$ cat src/rtl/dlx_mem_pkg.sv
// Shared types and encodings for the DLX memory-access sequencer.
package dlx_mem_pkg;

  typedef enum logic [2:0] {
    IDLE,
    ST_LD,
    WR,
    RD,
    RD_OUT,
    DONE,
    ERR
  } state_t;

  localparam logic [1:0] SZ_BYTE = 2'b00;
  localparam logic [1:0] SZ_HALF = 2'b01;
  localparam logic [1:0] SZ_WORD = 2'b10;
  localparam logic [1:0] SZ_RSVD = 2'b11;

  localparam int TIMEOUT_DEF = 15;

  typedef struct packed {
    logic       busy;
    logic       done;
    logic       err;
    logic       mem_read;
    logic       mem_write;
    logic       mdr_load;
    logic       mdr_oe;
    logic       mdr_src;
    logic [3:0] byte_en;
  } ctrl_out_t;

endpackage

$ cat src/rtl/dlx_mem_be_dec.sv
// Big-endian byte-lane decode from access size and address low bits.
module dlx_mem_be_dec
  import dlx_mem_pkg::*;
(
  input  logic [1:0] size,
  input  logic [1:0] addr_lo,
  output logic [3:0] byte_en,
  output logic       misaligned
);

  // misaligned also flags the reserved size, so callers see one reject bit.
  always_comb begin
    byte_en    = 4'b0000;
    misaligned = 1'b0;
    case (size)
      SZ_BYTE: byte_en = 4'b1000 >> addr_lo;
      SZ_HALF: begin
        byte_en    = addr_lo[1] ? 4'b0011 : 4'b1100;
        misaligned = addr_lo[0];
      end
      SZ_WORD: begin
        byte_en    = 4'b1111;
        misaligned = |addr_lo;
      end
      default: misaligned = 1'b1;
    endcase
  end

endmodule

$ cat src/rtl/dlx_mem_ctrl.sv
// Load/store sequencer: orders MDR capture, memory strobes and S2 drive,
// with alignment check and a bounded wait for mem_rdy.
module dlx_mem_ctrl
  import dlx_mem_pkg::*;
#(
  parameter int TIMEOUT = TIMEOUT_DEF,
  parameter int CW      = 4
) (
  input  logic       clk,
  input  logic       reset,
  input  logic       req,
  input  logic       we,
  input  logic [1:0] size,
  input  logic [1:0] addr_lo,
  input  logic       mem_rdy,
  output logic       busy,
  output logic       done,
  output logic       err,
  output logic       MemRead,
  output logic       MemWrite,
  output logic       MDRload,
  output logic       MDRoeS2,
  output logic       mdr_src,
  output logic [3:0] byte_en
);

  localparam logic [CW-1:0] LAST_WAIT = CW'(TIMEOUT - 1);

  state_t        state;
  logic [CW-1:0] wait_cnt;
  logic [3:0]    be_q;
  logic [3:0]    be_dec;
  logic          misaligned;
  ctrl_out_t     o;

  dlx_mem_be_dec u_be_dec (
    .size      (size),
    .addr_lo   (addr_lo),
    .byte_en   (be_dec),
    .misaligned(misaligned)
  );

  // Moore outputs for a state, loaded into o alongside the state register.
  function automatic ctrl_out_t outs_of(state_t s, logic [3:0] be);
    ctrl_out_t r;
    r      = '0;
    r.busy = (s != IDLE);
    case (s)
      ST_LD: begin
        r.mdr_load = 1'b1;
        r.mdr_src  = 1'b1;
      end
      WR: begin
        r.mem_write = 1'b1;
        r.byte_en   = be;
      end
      RD: begin
        r.mem_read = 1'b1;
        r.byte_en  = be;
      end
      RD_OUT:  r.mdr_oe = 1'b1;
      DONE:    r.done   = 1'b1;
      ERR:     r.err    = 1'b1;
      default: r        = '0;
    endcase
    return r;
  endfunction

  always_ff @(posedge clk) begin
    if (reset) begin
      state    <= IDLE;
      wait_cnt <= '0;
      o        <= '0;
    end else begin
      case (state)
        IDLE: begin
          if (req) begin
            be_q     <= be_dec;
            wait_cnt <= '0;
            if (misaligned) begin
              state <= ERR;
              o     <= outs_of(ERR, be_dec);
            end else if (we) begin
              state <= ST_LD;
              o     <= outs_of(ST_LD, be_dec);
            end else begin
              state <= RD;
              o     <= outs_of(RD, be_dec);
            end
          end
        end
        ST_LD: begin
          state <= WR;
          o     <= outs_of(WR, be_q);
        end
        WR: begin
          // mem_rdy is checked first so a last-chance completion is not aborted.
          if (mem_rdy) begin
            state <= DONE;
            o     <= outs_of(DONE, be_q);
          end else if (wait_cnt == LAST_WAIT) begin
            state <= ERR;
            o     <= outs_of(ERR, be_q);
          end else begin
            wait_cnt <= wait_cnt + 1'b1;
          end
        end
        RD: begin
          if (mem_rdy) begin
            state <= RD_OUT;
            o     <= outs_of(RD_OUT, be_q);
          end else if (wait_cnt == LAST_WAIT) begin
            state <= ERR;
            o     <= outs_of(ERR, be_q);
          end else begin
            wait_cnt <= wait_cnt + 1'b1;
          end
        end
        RD_OUT: begin
          state <= DONE;
          o     <= outs_of(DONE, be_q);
        end
        DONE, ERR: begin
          state <= IDLE;
          o     <= outs_of(IDLE, be_q);
        end
        default: begin
          state <= IDLE;
          o     <= '0;
        end
      endcase
    end
  end

  assign busy     = o.busy;
  assign done     = o.done;
  assign err      = o.err;
  assign MemRead  = o.mem_read;
  assign MemWrite = o.mem_write;
  assign MDRoeS2  = o.mdr_oe;
  assign mdr_src  = o.mdr_src;
  assign byte_en  = o.byte_en;
  // Load data is captured in the same cycle memory reports it valid.
  assign MDRload  = o.mdr_load | ((state == RD) & mem_rdy);

  always_ff @(posedge clk) begin
    if (!reset) begin
      assert ($onehot0({MemRead, MemWrite, MDRoeS2}));
    end
  end

endmodule
$ cat config.mk
export PLATFORM = ihp-sg13g2
export DESIGN_NAME = dlx_mem_ctrl
export DESIGN_NICKNAME = d
export VERILOG_FILES = /design/src/rtl/dlx_mem_pkg.sv /design/src/rtl/dlx_mem_be_dec.sv /design/src/rtl/dlx_mem_ctrl.sv
export SDC_FILE = /design/constraint.sdc
export NUM_CORES = 1
export LEC_CHECK = 0
export BUFFER_PORTS_ARGS = -buffer_cell sg13g2_buf_2
export CORE_UTILIZATION = 62
export DETAILED_ROUTE_END_ITERATION = 10
export HOLD_SLACK_MARGIN = 0.08
export PLACE_DENSITY = 0.87
export SYNTH_ARGS = -nofsm -noshare
export SYNTH_HDL_FRONTEND = slang
export SYNTH_SLANG_ARGS = --single-unit
$ cat constraint.sdc
create_clock -name clk -period 2.6 [get_ports clk]
set_clock_uncertainty 0.2 [all_clocks]
set_input_delay 0.26 -clock clk [delete_from_list [all_inputs] [get_ports clk]]
set_output_delay 0.26 -clock clk [all_outputs]
set_load 0.02 [all_outputs]
==> results of run 1 <==
[worst min-delay path, delay by kind of cell]
family | cells | cell delay (ns)
AND/OR/NAND/NOR | 1 | 0.08
buffers and inverters | 1 | 0.09
AO/OA/AOI/OAI | 1 | 0.05
[routing by layer]
metal / part of all wire / vias to the layer above / global-route usage
Metal1: - / 656 / -
Metal4: 0.055 / 0 / 0.00204
Metal5: 0 / - / 0
Metal2: 0.52 / 521 / 0.184
Metal3: 0.43 / 46 / 0.105
[through the flow]
step / hold slack [ns] / std cells / utilization
6_report: 0.110 / 209 / 0.755
4_1_cts: 0.106 / 209 / 0.755
2_1_floorplan: 0.0766 / 187 / -
3_5_place_dp: 0.0942 / 202 / 0.737
5_1_grt: 0.103 / 209 / 0.755
3_3_place_gp: 0.0863 / 202 / 0.737
[area by class of cell]
class | instances | area [sq um] | area share
multi-input combinational | 127 | 1290 | 0.447
timing repair buffer | 26 | 234 | 0.0809
sequential | 23 | 1130 | 0.390
inverter | 4 | 21.8 | 0.00753
clock inverter | 1 | 5.44 | 0.00188
tie | 23 | 167 | 0.0577
clock buffer | 5 | 45.4 | 0.0157
[cells in the final DEF, fill, tap and decap left out, types with 9 or more instances in the layout]
master and count:
o21ai_1 21, nor2b_1 14, a21o_1 12, tiehi 23, nand2b_1 13, dfrbpq_1 23, a21oi_1 13, nor2_1 9
buf_2 25
[state kept, by name (all words and copies together), names as in the netlist]
signal,cells
be_q,4
byte_en,4
wait_cnt,4
state,3
MDRoeS2,1
MemRead,1
MemWrite,1
busy,1
done,1
err,1
mdr_src,1
o,1
[report_power, final]
group,internal [mW],switching (mW)
Sequential,0.552,0.0261
Combinational,0.0765,0.0960
Clock,0.0396,0.0714
[worst max path at each step]
stage,startpoint,end,slack [ns],depth (start not counted)
after floorplan,state[0]$_SDFFE_PP0P_,byte_en[0]$_SDFFE_PP0P_,1.34,5
after global placement,req,byte_en[1]$_SDFFE_PP0P_,1.12,5
after detailed placement,req,byte_en[1]$_SDFFE_PP0P_,1.11,5
after CTS,state[1]$_SDFFE_PP0P_,MDRload,1.08,5
after global routing,state[0]$_SDFFE_PP0P_,byte_en[1]$_SDFFE_PP0P_,0.95,4
final,state[1]$_SDFFE_PP0P_,MDRload,1.10,5
[logic make-up (layout without fill, tap and decap cells)]
family                    count (synthesis)  after routing  share of synthesized area
xor gates and xnor gates                  1              1                    0.00571
other                                     1             23                    0.00285
and+or+nand+nor                          69             69                      0.258
buffers and inverters                    14             36                     0.0464
muxes                                     5              5                     0.0357
DFF                                      23             23                      0.443
AOI/OAI and AO/OA                        52             52                      0.208
==> metrics.yaml, run 1 <==
setup_path:
  crit_path_end_kind: "output port"
  cp_max_fo: 8
  r2r_end: "MDRoeS2$_SDFFE_PP0P_"
  rr_startpoint: "state[1]$_SDFFE_PP0P_"
  path_class: "reg -> out"
  crit_required_ns: 2.14
  r2r_setup_slack_ns: 1.10
  critPathBufInv: 3
  cpPeakStageDelay_ns: 0.24
  cp_slowest_cell: "dfrbpq_1"
  critPathTopFamily: "buffers and inverters"
  cp-start-kind: "register"
  crit_chain: "buf_1, inv_1, nor3_1, or2_1, buf_2"
  rr_worst_depth: 5
  critPathArrivalTime_ns: 1.04
logic_synthesis:
  yosys_warnings: 1
  synth_top_area_frac: 0.443
  ys_seq_area_frac: 0.443
  avgSynthCellArea_sq_um: 15.4
  synthDistinctLibCells: 28
  syn_area_sq_um: 2540
  synth_area_leader_cell: "dfrbpq_1"
  synth.most_common_cell: "dfrbpq_1"
  synth-seq-cells: 23
  ys.flop_type: "dfrbpq_1"
  synth_cells: 165
  yosys-top-cells-area: "dfrbpq_1, o21ai_1, a21o_1"
  synthTopCellsByCount: "dfrbpq_1, o21ai_1, nor2b_1"
floorplan:
  fp.dieH_um: 99.1
  die_area_sq_um: 9810
  taps: 0
  rows: 16
  io_pins: 21
  initial_core_util: 0.664
  die_w_um: 99.1
  coreArea_sq_um: 3830
route:
  drt-metal2-wl_um: 2290
  routed_wl_um: 4410
  vias: 1223
  post_drt_wl_per_cell_um: 21.1
  via_per_inst: 5.85
  wl_metal4_um: 244
  first_iter_violations: 89
  ant_nets: 0
  dr.pass1.iters: 4
  drc: 0
  dr_wl_metal3_um: 1880
cts:
  postCtsSetupBuffers: 0
  hold_buffers: 1
  htree_num_levels: 2
  clock_path_buffers: 2
  cts_resized: 0
  clk_latency_ns: 0.20
  cts_sinks: 23
  cts_tree: "built"
  cts_root_buf: "buf_2"
  clk_pin_slew_ns: 0.07
  numCtsBuffers: 5
placed_design:
  gp_routability_congestion: 0.491
  portBuffers: 20
  pre_cts_slack_ns: 1.11
  place_area_sq_um: 2830
  hpwl_um: 3520
timing:
  hold_viol_final: 0
  fin_crit_ns: 1.50
  slew_violations: 0
  finalSetupViolations: 0
  final.setup.worst_slack_ns: 1.10
  setup_tns_ns: 0
  finalCritPeriodShare: 0.578
  worst_pin_slew_ns: 0.332
  fmax_ghz: 0.665
  rsz0062_at_grt: "no"
  drv_fanout: 0
  max-slew-margin-rel: 0.867
global_route:
  grt_pass1_vias: 1294
  grt_use_total: 0.0702
  grt_pass1_wl_um: 7490
  grt_max_degree: 9
  antenna_found_initial: 0
  grt_overflow: 0
min_path:
  min_from: "reset"
  hold_class: "in -> reg"
  hold_depth: 3
  min_to: "mdr_src$_SDFFE_PP0P_"
pwr:
  ir_worst_vdd_mv: 2.46
  p_leak_nw: 70.4
  p_total_uw: 862
  p_per_area_nw_per_um2: 298
final_layout:
  synthToLayoutAreaGrowth_pct: 13.7
  final_layout_size_suffix_gt1_frac: 0.129
  fillers: 189
  final_cell_area_sq_um: 2890
  layout.nets: 219
  diodes: 0
job:
  max_cap_viol_count: 0
status:
  status: "finished clean"
No activity file was read; power rests on OpenSTA's default activity.
==> run 2, diff against run 1 <==
- ABC_AREA: default -> 1
- CORE_UTILIZATION: 62 -> 56
- PLACE_DENSITY: 0.87 -> 0.8
- clock period: 2.6 -> 1.45 ns (I/O delays scaled with it)
==> metrics.yaml, run 2 <==
pwr:
  p_total_mw: 1.97  # +130%
  p_leak_nw: 76.2  # +8.2%
  pwr-share-comb: 0.314  # +0.114
  p_per_area_nw_per_um2: 701  # +140%
  p_sw_frac: 0.309  # +0.0839
  internal_power_mw: 1.36  # +100%
  p_seq_frac: 0.583  # -0.088
  clockPowerShare: 0.102  # -0.027
  p_sw_uw: 609  # +210%
  ir_worst_vdd_mv: 6.81  # +180%
floorplan:
  taps: 0  # unchanged
  die_area_sq_um: 9820  # +0.13%
  rows: 16  # unchanged
  initial_core_util: 0.596  # -0.0675
  coreArea_sq_um: 3860  # +0.76%
  io_pins: 21  # unchanged
  fp.dieH_um: 99.1  # about the same
  die_w_um: 99.1  # about the same
logic_synthesis:
  ys.flop_type: "dfrbpq_1"
  yosys-top-cells-area: "dfrbpq_1, nand2_1, a21oi_1"
  synthDistinctLibCells: 19  # -32%
  synth-seq-cells: 23  # unchanged
  synth_cells: 167  # +1.2%
  synth.most_common_cell: "nand2_1"
  synth_area_leader_cell: "dfrbpq_1"
  avgSynthCellArea_sq_um: 13.8  # -11%
  synth_top_area_frac: 0.489  # +0.0464
  ys_seq_area_frac: 0.489  # +0.0464
  yosys_warnings: 1  # unchanged
  synthTopCellsByCount: "nand2_1, dfrbpq_1, inv_1"
  syn_area_sq_um: 2300  # -9.5%
setup_path:
  r2r_setup_slack_ns: 0.08  # -1.02 ns
  crit_chain: "dlygate4sd3_1, buf_2, nor2_1, nand2_2, nand2_2, buf_1, nand2_1, a21oi_1"
  cp_common_cell: "nand2_2"
  path_class: "in -> reg"
  critPathArrivalTime_ns: 1.26  # +0.22 ns
  cpPeakStageDelay_ns: 0.37  # +0.13 ns
  cp_slowest_cell: "dlygate4sd3_1"
  cp-start-kind: "input port"
  crit_path_end_kind: "register"
  crit_required_ns: 1.33  # -0.81 ns
  cp_max_fo: 6  # -2
final_layout:
  fillers: 202  # +6.9%
  final_core_util: 0.729  # -0.0259
  synthToLayoutAreaGrowth_pct: 22.2
  final_layout_size_suffix_gt1_frac: 0.171  # +0.0420
  final_cell_area_sq_um: 2810  # -2.7%
  diodes: 0  # unchanged
  layout_common_cells: "nand2_1, buf_2, dfrbpq_1, tiehi, inv_1"
  layout.nets: 232  # +5.9%
  layout_commonest_cell: "nand2_1"
cts:
  numCtsBuffers: 5  # unchanged
  cts_tree: "built"
  cts_root_buf: "buf_2"
  clock_path_buffers: 2  # unchanged
  htree_num_levels: 2  # unchanged
  clk_latency_ns: 0.20  # about the same
  cts_sinks: 23  # unchanged
  clk_pin_slew_ns: 0.06  # about the same
timing:
  drv_fanout: 0  # unchanged
  fmax_ghz: 0.721
  fin_crit_ns: 1.39
  finalSetupViolations: 0  # unchanged
  finalCritPeriodShare: 0.956
  hold_viol_final: 0  # unchanged
  slew_violations: 0  # unchanged
  worst_pin_slew_ns: 0.186  # -0.146 ns
  max-slew-margin-rel: 0.926  # +0.0584
  final.setup.worst_slack_ns: 0.0636  # -1.03 ns
  hold_ws_ns: 0.106  # -0.00354 ns
global_route:
  antenna_found_initial: 0  # unchanged
  grt_pass1_wl_um: 7090  # -5.3%
  grt_pass1_vias: 1204  # -7.0%
  grt_use_total: 0.0682  # -0.00199
  grt_max_degree: 7  # -2
  grt_overflow: 0  # unchanged
route:
  vias: 1257  # +2.8%
  post_drt_wl_per_cell_um: 19.8  # -6.0%
  routed_wl_um: 4400  # -0.14%
  first_iter_violations: 78  # -12%
  drc: 0  # unchanged
  via_per_inst: 5.66  # -3.2%
  ant_nets: 0  # unchanged
  dr.pass1.iters: 4  # unchanged
placed_design:
  portBuffers: 20  # unchanged
  gp_routability_congestion: 0.481  # -2.0%
  place_area_sq_um: 2640  # -6.7%
  pre_cts_slack_ns: 0.110  # -0.998 ns
  hpwl_um: 3290  # -6.7%
job:
  max_cap_viol_count: 0  # unchanged
status:
  status: "finished clean"
min_path:
  hold_class: "reg -> reg"
## run 2: cell type report
cell class / instances / area, sq um / share of cell area
multi-input cells: 116 / 1010 / 0.360
tie cells: 23 / 167 / 0.0593
clock inverters: 1 / 5.44 / 0.00193
inverters: 22 / 132 / 0.0471
clock buffers: 5 / 45.4 / 0.0161
repair buffers: 32 / 323 / 0.115
flip-flops and latches: 23 / 1130 / 0.400
## run 2: path summary, 6_finish.rpt
| path | from | to | cells after the start |
|---|---|---|---|
| setup / recovery | mem_rdy | mdr_src$_SDFFE_PP0P_ | 8 |
| hold / removal | busy$_SDFFE_PP0P_ | busy$_SDFFE_PP0P_ | 2 |
| setup reg to reg | state[1]$_SDFFE_PP0P_ | mdr_src$_SDFFE_PP0P_ | 8 |
| hold reg to reg | busy$_SDFFE_PP0P_ | busy$_SDFFE_PP0P_ | 2 |
## run 2: metal layers
| layer | vias up | track usage | part of all wire | wire length, um |
|---|---|---|---|---|
| Metal1 | 640 | - | - | - |
| Metal2 | 563 | 0.181 | 0.53 | 2320 |
| Metal3 | 54 | 0.0966 | 0.40 | 1770 |
| Metal4 | 0 | 0.00610 | 0.070 | 310 |
| Metal5 | - | 0 | 0 | 0 |
## run 2: timing repair
action,4_1_cts,5_1_grt
gates resized for setup,0,3
hold buffers,6,0
setup buffers,0,2
hold endpoints to repair,14,0
endpoints found under the setup margin,0,7
## run 2: power by group through the flow
stage                     combinational [mW]  sequential (mW)  clock, mW
final                                  0.620             1.15      0.202
after global routing                   0.694             1.16      0.234
after CTS                              0.580             1.15      0.207
after detailed placement               0.565             1.16          0
after global placement                 0.545             1.16          0
after floorplan                        0.378             1.17          0
## run 2: cell families (layout without fill, tap and decap cells)
group / Yosys count / after routing / synth area share
compound gates: 33 / 33 / 0.131
buf+inv: 27 / 60 / 0.0717
flops: 23 / 23 / 0.489
mux: 2 / 2 / 0.0158
other cells: 1 / 23 / 0.00315
simple gates: 81 / 81 / 0.289
## run 2: critical path: cells and delay by family
family	cells	cell delay (ns)
compound gates	1	0.08
buf+inv	3	0.60
simple gates	4	0.44
## run 2: stage by stage
stage | setup TNS [ns] | std cells
2_1_floorplan | 0 | 189
3_3_place_gp | 0 | 208
3_5_place_dp | 0 | 208
4_1_cts | 0 | 220
5_1_grt | -0.198 | 222
6_report | 0 | 222
==> run 3, diff against run 2 <==
- ABC_AREA: 1 -> default
- CORE_UTILIZATION: 56 -> 57
- PLACE_DENSITY: 0.8 -> 0.81
==> metrics.yaml, run 3 (synthesis gave the netlist of run 1 again) <==
status:
  status: "finished clean"
setup_path:
  cp-start-kind: "input port"
  cp_common_cell: "dlygate4sd3_1"
  crit_path_end_kind: "register"
  critPathArrivalTime_ns: 1.31  # +0.05 ns
  crit_chain: "dlygate4sd3_1, buf_2, nor2b_2, a21oi_1, dlygate4sd3_1, o21ai_1"
  crit_required_ns: 1.32  # about the same
  rr_worst_depth: 5  # -3
  cp_slowest_cell: "dlygate4sd3_1"
  endpoint: "byte_en[3]$_SDFFE_PP0P_"
  cpPeakStageDelay_ns: 0.40  # +0.03 ns
  r2r_end: "mdr_src$_SDFFE_PP0P_"
  cp_max_fo: 7  # +1
  path_class: "in -> reg"
  crit_start: "size[1]"
  rr_startpoint: "state[0]$_SDFFE_PP0P_"
  r2r_setup_slack_ns: 0.12  # +0.04 ns
cts:
  clk_latency_ns: 0.20  # about the same
  cts_root_buf: "buf_2"
  cts_sinks: 23  # unchanged
  clock_path_buffers: 2  # unchanged
  htree_num_levels: 2  # unchanged
  postCtsSetupBuffers: 0  # unchanged
  numCtsBuffers: 5  # unchanged
  cts_tree: "built"
  clk_pin_slew_ns: 0.07  # about the same
global_route:
  grt_overflow: 0  # unchanged
  grt_pass1_vias: 1316  # +9.3%
  antenna_found_initial: 0  # unchanged
  grt_use_total: 0.0661  # -0.00210
  grt_max_degree: 9  # +2
  grt_pass1_wl_um: 7750  # +9.2%
route:
  ant_nets: 0  # unchanged
  wl_metal4_um: 216  # -30%
  drt-metal2-wl_um: 2470  # +6.4%
  via_per_inst: 5.95  # +5.0%
  dr_wl_metal3_um: 2000  # +13%
  post_drt_wl_per_cell_um: 21.4  # +7.9%
  drc: 0  # unchanged
  routed_wl_um: 4690  # +6.5%
  first_iter_violations: 143  # +83%
  vias: 1302  # +3.6%
  dr.pass1.iters: 5  # +1
timing:
  finalSetupViolations: 0  # unchanged
  rsz0062_at_grt: "yes"
  fmax_ghz: 0.695  # -3.6%
  hold_viol_final: 0  # unchanged
  slew_violations: 0  # unchanged
  worst_pin_slew_ns: 0.299  # +0.113 ns
  final.setup.worst_slack_ns: 0.0119  # -0.0516 ns
  finalCritPeriodShare: 0.992  # +0.0356
  max-slew-margin-rel: 0.881  # -0.0452
  drv_fanout: 0  # unchanged
  fin_crit_ns: 1.44  # +0.0516 ns
final_layout:
  final_layout_size_suffix_gt1_frac: 0.146  # -0.0251
  layout.nets: 229  # -1.3%
  seqCellArea_sq_um: 1130  # unchanged
  multi_input_comb_area_sq_um: 1310  # +29%
  fillers: 217  # +7.4%
  synthToLayoutAreaGrowth_pct: 20.1
  layout_common_cells: "buf_2, dfrbpq_1, tiehi, o21ai_1"
  diodes: 0  # unchanged
  layout_commonest_cell: "buf_2"
floorplan:
  io_pins: 21  # unchanged
  coreArea_sq_um: 4260  # +10%
  fp.dieH_um: 102  # +2.7%
  taps: 0  # unchanged
  die_area_sq_um: 10400  # +5.5%
  rows: 17  # +1
  initial_core_util: 0.598  # +0.00128
  die_w_um: 102  # +2.7%
min_path:
  hold_class: "reg -> reg"
placed_design:
  gp_routability_congestion: 0.484  # +0.62%
  pre_cts_slack_ns: 0.135  # +0.0249 ns
  hpwl_um: 3560  # +8.3%
  portBuffers: 20  # unchanged
pwr:
  ir_worst_vdd_mv: 3.29  # -52%
  p_total_mw: 1.58  # -20%
  p_per_area_nw_per_um2: 516  # -26%
  p_leak_nw: 88.9  # +17%
job:
  max_cap_viol_count: 0  # unchanged
## run 3: metrics by stage
step	util	setup TNS (ns)	instances	area, sq um	hold WS [ns]
2_1_floorplan	-	0	187	2700	0.0562
3_3_place_gp	0.667	0	204	2840	0.0902
3_5_place_dp	0.667	0	204	2840	0.0961
4_1_cts	0.714	0	219	3040	0.107
5_1_grt	0.718	-0.00156	219	3060	0.124
6_report	0.718	0	219	3060	0.109
## run 3: area by class of cell
| cell class | instances | area share |
|---|---|---|
| Multi-Input combinational cell | 127 | 0.428 |
| Sequential cell | 23 | 0.369 |
| Timing Repair Buffer | 36 | 0.125 |
| Tie cell | 23 | 0.0546 |
| Clock buffer | 5 | 0.0148 |
| Inverter | 4 | 0.00772 |
| Clock inverter | 1 | 0.00178 |
## run 3: critical path, delay by kind of cell
kind	cells	cell delay (ns)
buf+inv	3	0.87
compound gates	2	0.15
simple gates	1	0.16
## run 3: worst min-delay path by stage
stage / cells past startpoint / start / end
final: 2 / busy$_SDFFE_PP0P_ / busy$_SDFFE_PP0P_
after global routing: 4 / req / wait_cnt[2]$_SDFFE_PP0P_
after CTS: 4 / req / wait_cnt[2]$_SDFFE_PP0P_
after detailed placement: 2 / MDRoeS2$_SDFFE_PP0P_ / MDRoeS2$_SDFFE_PP0P_
after global placement: 2 / mdr_src$_SDFFE_PP0P_ / mdr_src$_SDFFE_PP0P_
after floorplan: 2 / we / mdr_src$_SDFFE_PP0P_
## run 3: timing repair
action,in CTS,in global routing
setup endpoints to repair,0,3
resized for setup,0,5
hold endpoints to repair,16,0
hold buffers,9,0
## run 3: report_power, final
part           internal, mW  switching [mW]
Combinational         0.153           0.177
Sequential            0.990          0.0542
Clock                0.0710           0.129
## run 3: metal layers
metal,GRT usage,vias up,share of wire
Metal4,0.00564,2,0.046
Metal5,0,-,0.0013
Metal3,0.0976,44,0.43
Metal1,-,674,-
Metal2,0.172,582,0.53
